**config.mk**
```make
export PLATFORM = asap7
export DESIGN_NAME = mealy_pattern_detector
export DESIGN_NICKNAME = d
export VERILOG_FILES = /design/src/rtl/mealy_pattern_detector.sv
export SDC_FILE = /design/constraint.sdc
export NUM_CORES = 1
export LEC_CHECK = 0
export ABC_AREA = 1
export CAP_MARGIN = 20
export CORE_UTILIZATION = 55
export CORNER = BC
export CTS_CLUSTER_DIAMETER = 8
export DETAILED_ROUTE_END_ITERATION = 12
export DONT_BUFFER_PORTS = 1
export PLACE_DENSITY_LB_ADDON = 0.05
export SLEW_MARGIN = 20
export SYNTH_ARGS = -nofsm -noshare
export SYNTH_HDL_FRONTEND = slang
export SYNTH_SLANG_ARGS = --single-unit
```
**constraint.sdc**
```tcl
# times in ps, capacitances in fF
create_clock -name clk -period 245 [get_ports clk]
set_clock_uncertainty 20 [all_clocks]
set_input_delay 49 -clock clk [delete_from_list [all_inputs] [get_ports clk]]
set_output_delay 49 -clock clk [all_outputs]
set_load 1 [all_outputs]
```
**src/rtl/mealy_pattern_detector.sv**
```systemverilog
// Serial Mealy pattern detector with runtime-loadable pattern and overlap select.
// out is combinational (zero latency); match_cnt exists only with MEALY_MATCH_CNT_EN defined.
module mealy_pattern_detector #(
    parameter int                 PAT_W   = 4,
    parameter logic [PAT_W-1:0]   PAT_RST = 4'b0111,
    parameter int                 CNT_W   = 8
) (
    input  logic             clk,
    input  logic             rst,
    input  logic             in,
    input  logic             in_valid,
    input  logic             pat_load,
    input  logic [PAT_W-1:0] pat_in,
    input  logic             overlap,
    output logic             out,
    output logic [CNT_W-1:0] match_cnt
);

    localparam int FW = $clog2(PAT_W);
    localparam logic [FW-1:0] FILL_MAX = FW'(PAT_W - 1);

    logic [PAT_W-1:0] pat_q,  pat_d;
    logic [PAT_W-2:0] hist_q, hist_d;
    logic [FW-1:0]    fill_q, fill_d;
    logic [PAT_W-1:0] window;
    logic             accept;

    assign window = {hist_q, in};
    assign accept = in_valid && !pat_load && !rst;
    assign out    = accept && (fill_q == FILL_MAX) && (window == pat_q);

    always_comb begin
        pat_d  = pat_q;
        hist_d = hist_q;
        fill_d = fill_q;
        if (pat_load) begin
            pat_d  = pat_in;
            hist_d = '0;
            fill_d = '0;
        end else if (in_valid) begin
            if (out && !overlap) begin
                // Non-overlapping: the next match must be built from fresh bits only.
                hist_d = '0;
                fill_d = '0;
            end else begin
                hist_d = window[PAT_W-2:0];
                fill_d = (fill_q == FILL_MAX) ? fill_q : fill_q + FW'(1);
            end
        end
    end

    always_ff @(posedge clk) begin
        if (rst) begin
            pat_q  <= PAT_RST;
            hist_q <= '0;
            fill_q <= '0;
        end else begin
            pat_q  <= pat_d;
            hist_q <= hist_d;
            fill_q <= fill_d;
        end
    end

`ifdef MEALY_MATCH_CNT_EN
    logic [CNT_W-1:0] cnt_q, cnt_d;

    always_comb begin
        cnt_d = cnt_q;
        if (out && (cnt_q != {CNT_W{1'b1}})) begin
            cnt_d = cnt_q + CNT_W'(1);
        end
    end

    always_ff @(posedge clk) begin
        if (rst) begin
            cnt_q <= '0;
        end else begin
            cnt_q <= cnt_d;
        end
    end

    assign match_cnt = cnt_q;
`else
    assign match_cnt = '0;
`endif

endmodule
```
**asap7_excerpts/config.mk**
```make
# Some lines of asap7/config.mk
# The design's config.mk overrides what is set with ?=.
export DONT_USE_CELLS          = *x1p*_ASAP7* *xp*_ASAP7*
export DONT_USE_CELLS          += SDF* ICG*
export IO_PLACER_H             ?= M4
export IO_PLACER_V             ?= M5
export MIN_ROUTING_LAYER       ?= M2
export MIN_CLK_ROUTING_LAYER   ?= M4
export MAX_ROUTING_LAYER       ?= M7
```
**asap7_excerpts/tech.lef**
```lef
# Some lines of asap7/lef/asap7_tech_1x_201209.lef
LAYER M2
  TYPE ROUTING ;
  DIRECTION HORIZONTAL ;
  WIDTH 0.018 ;
  PITCH 0.045 0.036 ;
END M2
LAYER M3
  TYPE ROUTING ;
  DIRECTION VERTICAL ;
  PITCH 0.036 ;
  WIDTH 0.018 ;
END M3
LAYER M4
  TYPE ROUTING ;
  DIRECTION HORIZONTAL ;
  PITCH 0.048 ;
  WIDTH 0.024 ;
END M4
LAYER M5
  TYPE ROUTING ;
  DIRECTION VERTICAL ;
  PITCH 0.048 ;
  WIDTH 0.024 ;
END M5
LAYER M6
  TYPE ROUTING ;
  DIRECTION HORIZONTAL ;
  PITCH 0.064 ;
  WIDTH 0.032 ;
END M6
LAYER M7
  TYPE ROUTING ;
  DIRECTION VERTICAL ;
  PITCH 0.064 ;
  WIDTH 0.032 ;
  TYPE ROUTING ;
  DIRECTION VERTICAL ;
END M7
# Some lines of asap7/lef/asap7sc7p5t_28_R_1x_220121a.lef
SITE asap7sc7p5t
  CLASS CORE ;
  SIZE 0.054 BY 0.270 ;
END asap7sc7p5t
```
**asap7_excerpts/setRC.tcl**
```tcl
# Some lines of asap7/setRC.tcl
# kohm/um and fF/um, for estimates until the routed wires are extracted.
set_layer_rc -layer M2 -resistance 4.62311E-02 -capacitance 1.84542E-01
set_layer_rc -layer M3 -resistance 3.63251E-02 -capacitance 1.53955E-01
set_layer_rc -layer M4 -resistance 2.03083E-02 -capacitance 1.89434E-01
set_layer_rc -layer M5 -resistance 1.93005E-02 -capacitance 1.71593E-01
set_layer_rc -layer M6 -resistance 1.18619E-02 -capacitance 1.76146E-01
set_layer_rc -layer M7 -resistance 1.25311E-02 -capacitance 1.47030E-01
set_wire_rc -signal -resistance 3.23151E-02 -capacitance 1.73323E-01
set_wire_rc -clock -resistance 5.13971E-02 -capacitance 1.44549E-01
```
**asap7_excerpts/cells.lib**
```liberty
/* Excerpt of the cell library that the flow read, with its values unchanged. It holds, for a
   selection of cell families, the type with the most total area after synthesis. It also covers
   part of the worst setup path after synthesis. Delay tables are given for some arcs of that path.
   Units and nominal conditions, the same in each file, are given once. Everything else is left out.
   */
/* asap7/lib/NLDM/asap7sc7p5t_AO_RVT_FF_nldm_211120.lib.gz */
library (asap7sc7p5t_AO_RVT_FF_nldm_211120) {
  delay_model : table_lookup;
  capacitive_load_unit (1,ff);
  leakage_power_unit : "1pW";
  time_unit : "1ps";
  voltage_unit : "1V";
  nom_temperature : 0;
  nom_voltage : 0.77;
  operating_conditions (PVT_0P77V_0C) {
    process : 1;
    temperature : 0;
    voltage : 0.77;
  }
  cell (AOI21x1_ASAP7_75t_R) {
    area : 0.11664;
    leakage_power () {
      value : 80.7926;
    }
    pin (Y) {
      direction : output;
      function : "(!A1 * !B) + (!A2 * !B)";
    }
    pin (A1) {
      direction : input;
      capacitance : 1.23979;
    }
    pin (A2) {
      direction : input;
      capacitance : 1.08977;
    }
    pin (B) {
      direction : input;
      capacitance : 1.24162;
    }
  }
}
/* asap7/lib/NLDM/asap7sc7p5t_INVBUF_RVT_FF_nldm_220122.lib.gz */
library (asap7sc7p5t_INVBUF_RVT_FF_nldm_211120) {
  lu_table_template (delay_template_7x7_x1) {
    variable_1 : input_net_transition;
    variable_2 : total_output_net_capacitance;
  }
  cell (BUFx2_ASAP7_75t_R) {
    area : 0.0729;
    leakage_power () {
      value : 86.9786;
    }
    pin (Y) {
      direction : output;
      function : "A";
    }
    pin (A) {
      direction : input;
      capacitance : 0.577042;
    }
  }
  cell (INVx1_ASAP7_75t_R) {
    area : 0.04374;
    pin (Y) {
      direction : output;
      function : "!A";
      timing () {
        related_pin : "A";
        timing_sense : negative_unate;
        timing_type : combinational;
        cell_fall (delay_template_7x7_x1) {
          index_1 ("5, 10, 20, 40, 80, 160, 320");
          index_2 ("0.72, 1.44, 2.88, 5.76, 11.52, 23.04, 46.08");
          values ( \
            "4.69356, 6.37879, 9.72935, 16.3992, 29.7051, 56.2699, 109.458", \
            "5.91043, 7.93671, 11.3697, 17.9746, 31.2557, 57.8164, 110.967", \
            "7.4414, 10.1602, 14.3589, 21.2492, 34.4354, 61.0358, 114.182", \
            "9.35102, 13.0167, 18.6943, 27.2499, 40.9069, 67.4718, 120.526", \
            "11.6061, 16.525, 24.021, 35.6269, 53.035, 80.1167, 133.667", \
            "14.0438, 20.6049, 30.6629, 45.8437, 69.4384, 104.651, 159.314", \
            "15.9662, 24.7547, 38.2493, 58.9832, 90.5531, 137.12, 207.424" \
          );
        }
      }
    }
    pin (A) {
      direction : input;
      capacitance : 0.683716;
    }
  }
}
/* asap7/lib/NLDM/asap7sc7p5t_OA_RVT_FF_nldm_211120.lib.gz */
library (asap7sc7p5t_OA_RVT_FF_nldm_211120) {
  cell (OAI21x1_ASAP7_75t_R) {
    area : 0.11664;
    leakage_power () {
      value : 91.5746;
    }
    pin (Y) {
      direction : output;
      function : "(!A1 * !A2) + (!B)";
    }
    pin (A1) {
      direction : input;
      capacitance : 1.23921;
    }
    pin (A2) {
      direction : input;
      capacitance : 1.07892;
    }
    pin (B) {
      direction : input;
      capacitance : 1.37889;
    }
  }
}
/* asap7/lib/NLDM/asap7sc7p5t_SIMPLE_RVT_FF_nldm_211120.lib.gz */
library (asap7sc7p5t_SIMPLE_RVT_FF_nldm_250407) {
  lu_table_template (delay_template_7x7) {
    variable_1 : input_net_transition;
    variable_2 : total_output_net_capacitance;
  }
  cell (AND3x1_ASAP7_75t_R) {
    area : 0.08748;
    pin (Y) {
      direction : output;
      function : "(A * B * C)";
      timing () {
        related_pin : "B";
        timing_sense : positive_unate;
        timing_type : combinational;
        cell_rise (delay_template_7x7) {
          index_1 ("5, 10, 20, 40, 80, 160, 320");
          index_2 ("0.72, 1.44, 2.88, 5.76, 11.52, 23.04, 46.08");
          values ( \
            "16.7725, 19.377, 23.8259, 31.8249, 47.072, 77.2787, 137.556", \
            "17.7186, 20.3156, 24.7689, 32.771, 48.0234, 78.2219, 138.515", \
            "19.5793, 22.1907, 26.653, 34.652, 49.9277, 80.1295, 140.418", \
            "22.2795, 24.9614, 29.5257, 37.6974, 53.023, 83.2383, 143.532", \
            "26.2325, 28.9676, 33.5729, 41.7565, 57.2065, 87.5833, 147.897", \
            "31.7725, 34.6854, 39.4779, 47.7063, 63.1082, 93.4879, 153.993", \
            "39.2848, 42.629, 47.7858, 56.3258, 71.9671, 102.407, 162.912" \
          );
        }
      }
    }
    pin (A) {
      direction : input;
      capacitance : 0.653322;
    }
    pin (B) {
      direction : input;
      capacitance : 0.612447;
    }
    pin (C) {
      direction : input;
      capacitance : 0.645417;
    }
  }
  cell (NOR2x2_ASAP7_75t_R) {
    area : 0.1458;
    pin (Y) {
      direction : output;
      function : "(!A * !B)";
      timing () {
        related_pin : "B";
        timing_sense : negative_unate;
        timing_type : combinational;
        cell_rise (delay_template_7x7) {
          index_1 ("5, 10, 20, 40, 80, 160, 320");
          index_2 ("1.44, 2.88, 5.76, 11.52, 23.04, 46.08, 92.16");
          values ( \
            "6.09016, 8.06951, 11.8775, 19.3542, 34.1921, 63.8194, 123.039", \
            "7.48035, 9.57951, 13.4041, 20.9057, 35.7729, 65.4195, 124.63", \
            "9.25752, 12.0381, 16.54, 24.08, 38.9748, 68.6449, 127.871", \
            "11.6423, 15.2468, 21.14, 30.3126, 45.4381, 75.0007, 134.34", \
            "14.76, 19.5049, 27.2185, 39.2934, 57.8292, 88.1072, 147.358", \
            "18.9692, 25.131, 35.1373, 51.0353, 75.4672, 112.901, 173.518", \
            "24.5708, 32.5985, 45.5831, 66.4232, 98.5469, 147.987, 223.113" \
          );
        }
      }
    }
    pin (A) {
      direction : input;
      capacitance : 2.10831;
    }
    pin (B) {
      direction : input;
      capacitance : 2.22658;
    }
  }
  cell (XOR2x2_ASAP7_75t_R) {
    area : 0.16038;
    cell_leakage_power : 157.72;
    leakage_power () {
      value : 157.72;
    }
    pin (Y) {
      direction : output;
      function : "(A * !B) + (!A * B)";
    }
    pin (A) {
      direction : input;
      capacitance : 0.995826;
    }
    pin (B) {
      direction : input;
      capacitance : 1.08174;
    }
  }
}
/* asap7/lib/NLDM/asap7sc7p5t_SEQ_RVT_FF_nldm_220123.lib */
library (asap7sc7p5t_SEQ_RVT_FF_nldm_220123) {
  cell (DFFHQNx1_ASAP7_75t_R) {
    area : 0.2916;
    leakage_power () {
      value : 150.698;
    }
    pin (QN) {
      direction : output;
      function : "IQN";
    }
    pin (CLK) {
      direction : input;
      capacitance : 0.52201;
    }
    pin (D) {
      direction : input;
      capacitance : 0.62135;
    }
    ff (IQN,IQNN) {
      clocked_on : "CLK";
      next_state : "!D";
    }
  }
}
```
* Use of the excerpt's cells after synthesis
Instances and area:
- DFFHQNx1 | number 9, area of all instances 2.624 µm²
- AOI21x1 | number 9, area of all instances 1.050 µm²
- OAI21x1 | number 7, area of all instances 0.816 µm²
- BUFx2 | number 9, area of all instances 0.656 µm²
- XOR2x2 | number 4, area of all instances 0.642 µm²
- NOR2x2 | number 3, area of all instances 0.437 µm²
- INVx1 | number 7, area of all instances 0.306 µm²
- AND3x1 | number 2, area of all instances 0.175 µm²
- types not in the excerpt (15) | number 22, area of all instances 2.581 µm²
- total | number 72, area of all instances 9.287 µm²

* Worst setup path after synthesis, arc by arc
Ideal clock, no wire load.
Launch: path type input port to output port, input arrival 49.0 ps
Arc by arc:
- BUFx4f | pins A to Y, edge in and out fall to fall, input transition 0.0 ps, fanout 5, output load 7.18 fF, arc delay 14.2 ps
- NOR2x2 | pins B to Y, edge in and out fall to rise, input transition 12.2 ps, fanout 2, output load 2.90 fF, arc delay 10.2 ps
- INVx1 | pins A to Y, edge in and out rise to fall, input transition 13.4 ps, fanout 6, output load 4.84 fF, arc delay 16.9 ps
- AOI211x1 | pins C to Y, edge in and out fall to rise, input transition 25.8 ps, fanout 1, output load 0.61 fF, arc delay 12.8 ps
- AND3x1 | pins B to Y, edge in and out rise to rise, input transition 17.0 ps, fanout 1, output load 1.00 fF, arc delay 20.0 ps
At the end point: arrival 123.2 ps, required time 176.0 ps, path slack 52.8 ps

==> results.toml <==
[clock_network]
holdBufCountCts = 7
insertion_delay_ps = 29
cts_inserted_buffers = 3
path_clk_slew_ps = 13
cts_sinks = 9
root_buffer = "BUFx2"
cts_resized = 0
postCtsSetupBuffers = 0
cts_tree = "built"
cts_buffer_depth = 2
htree_levels = 1

[setup_path]
cpLargestDelayFamily = "flip-flops"
crit_arrival_ps = 143
critPathCaptureType = "output pin"
path_class = "register to output pin"
worst-path-buf-inv = 1
cp_max_fo = 3
critical-path-max-stage-delay_ps = 46
cp-start-kind = "register"
cpMaxStageDelayCell = "DFFHQNx1"
crit_chain = "INVx1 -> OR2x2 -> OA211x2 -> AND3x1"
required_ps = 176

[hold_path]
hold_path.class = "input port to register"

[yosys]
yosysSeqAreaShare_pct = 28.3
synthCells = 72
ys_ff_latch = 9
synth_area_per_cell_um2 = 0.129
synth_top_flop_cell = "DFFHQNx1"
yosysUniqueCellTypes = 23
yosys_warnings = 1
netlist_top_cells_count = "AOI21x1, BUFx2, DFFHQNx1"
yosysTopAreaCell = "DFFHQNx1"
synthArstFlopShare_pct = 0
synthesis.area_um2 = 9.29
yosysTopAreaCellShare_pct = 28.3
synth_area_leaders = "DFFHQNx1, AOI21x1, OAI21x1"

[sta]
tightest_slew_ps = 37.2
slew_violations = 0
setup_violations = 0
timing.slew.headroom_pct = 88.4
min_period_over_period_pct = 86.7
fmax_mhz = 4710
min_period_ps = 212
setup_slack_ps = 32.6
rsz0062_at_grt = "no"
finalHoldViolCount = 0
tns_ps = 0

[final_layout]
areaGrowthSynthToFinish_pct = 10.1
diodes = 0
nets = 90
drive_gt1_share_pct = 34.2
stdcell_count = 107

[global_routing]
grt_max_degree = 7
grt_pass1_wl_um = 229
gr-total-overflow = 0
grt_pass1_vias = 554
grt_usage_pct = 5.23

[routing]
first_iter_violations = 7
dr_total_vias = 558
wl_m3_um = 51
route.detailed.drc = 0
topRoutingLayerUsed = "M5"
drt.antenna.violating_nets = 0
wl_um = 136
wirelength_m2_um = 51
wl_per_cell_um = 1.27
wl_m4_um = 20
dr.pass1.iters = 2
viasPerCell = 5.21

[floorplanning]
die_height_um = 6.11
ioPinCount = 19
die_area_um2 = 37.3
die_w_um = 6.11
initial_core_util_pct = 60.7
core.rowCount = 14
coreArea_um2 = 15.3

[status]
status = "completed"

[flow_run]
maxCapViolCount = 0

[power]
worst_ir_drop_vdd_mv = 2.49
p_leak_nw = 5.38
p_per_area_nw_per_um2 = 12600

[place]
place_congestion = 0.492
dp.cells = 95
io_buffers = 0
pre_cts_ws_ps = 63.3
dp_hpwl_um = 109
[sequential cells by signal, indices dropped and copies added (netlist names)]
signal and flops:
hist_q 3, pat_q 4, fill_q 2
[cell type report]
cell class,count,area (um^2)
clock buffer,4,0.292
fill,96,5.09
inverter,8,0.394
multi-input combinational,42,5.16
sequential,9,2.62
tap,28,0.816
tie,8,0.350
timing repair buffer,8,0.583
[stage by stage]
step	power, W	hold slack, ps	instance area, um^2	utilization, %
2_1_floorplan	0.0000919	16.7	9.59	-
3_3_place_gp	0.0000843	17.8	9.35	61.0
3_5_place_dp	0.0000844	17.7	9.35	61.0
4_1_cts	0.000129	0.0722	10.1	66.3
5_1_grt	0.000134	0.341	10.2	66.8
6_report	0.000129	1.80	10.2	66.8
[where the power goes]
part	switching (W)	internal [W]	total (W)
registers	0.00000319	0.0000585	0.0000617
clock network	0.0000201	0.0000216	0.0000417
logic	0.0000131	0.0000126	0.0000257
total	0.0000363	0.0000927	0.000129
[routing by layer]
metal,GRT usage [%],vias to the layer above
M1,-,227
M2,10.3,284
M3,8.09,30
M4,3.78,17
M5,4.13,0
M6,0,0
M7,0,-
[path summary, 6_finish.rpt]
check	end	from	cells past startpoint	slack (ps)
setup / recovery	out	pat_q[3]$_SDFFE_PP0P_	4	33
hold / removal	hist_q[2]$_SDFFE_PP0P_	overlap	2	2
setup reg to reg	fill_q[0]$_SDFFE_PP0P_	pat_q[1]$_SDFFE_PP1P_	5	86
hold reg to reg	pat_q[2]$_SDFFE_PP1P_	pat_q[2]$_SDFFE_PP1P_	1	18
[cell families (layout without fill, tap and decap cells)]
group | after synthesis | after routing | share of synthesized area (%)
buffers and inverters | 20 | 20 | 15.7
AO/OA/AOI/OAI | 23 | 23 | 28.1
AND/OR/NAND/NOR | 14 | 14 | 18.8
other | 1 | 8 | 0.471
flip-flops | 9 | 9 | 28.3
XOR/XNOR | 5 | 5 | 8.63
[layout by cell type, fill, tap and decap left out, types with 2 or more instances in the layout]
cell	netlist	layout
BUFx2	9	12
AOI21x1	9	9
DFFHQNx1	9	9
TIELOx1	1	8
INVx1	7	7
OAI21x1	7	7
XOR2x2	4	4
AO21x1	4	4
NOR2x2	3	3
NOR2x1	3	3
NAND2x1	2	2
AND3x1	2	2
No activity file was read; power rests on OpenSTA's default activity.
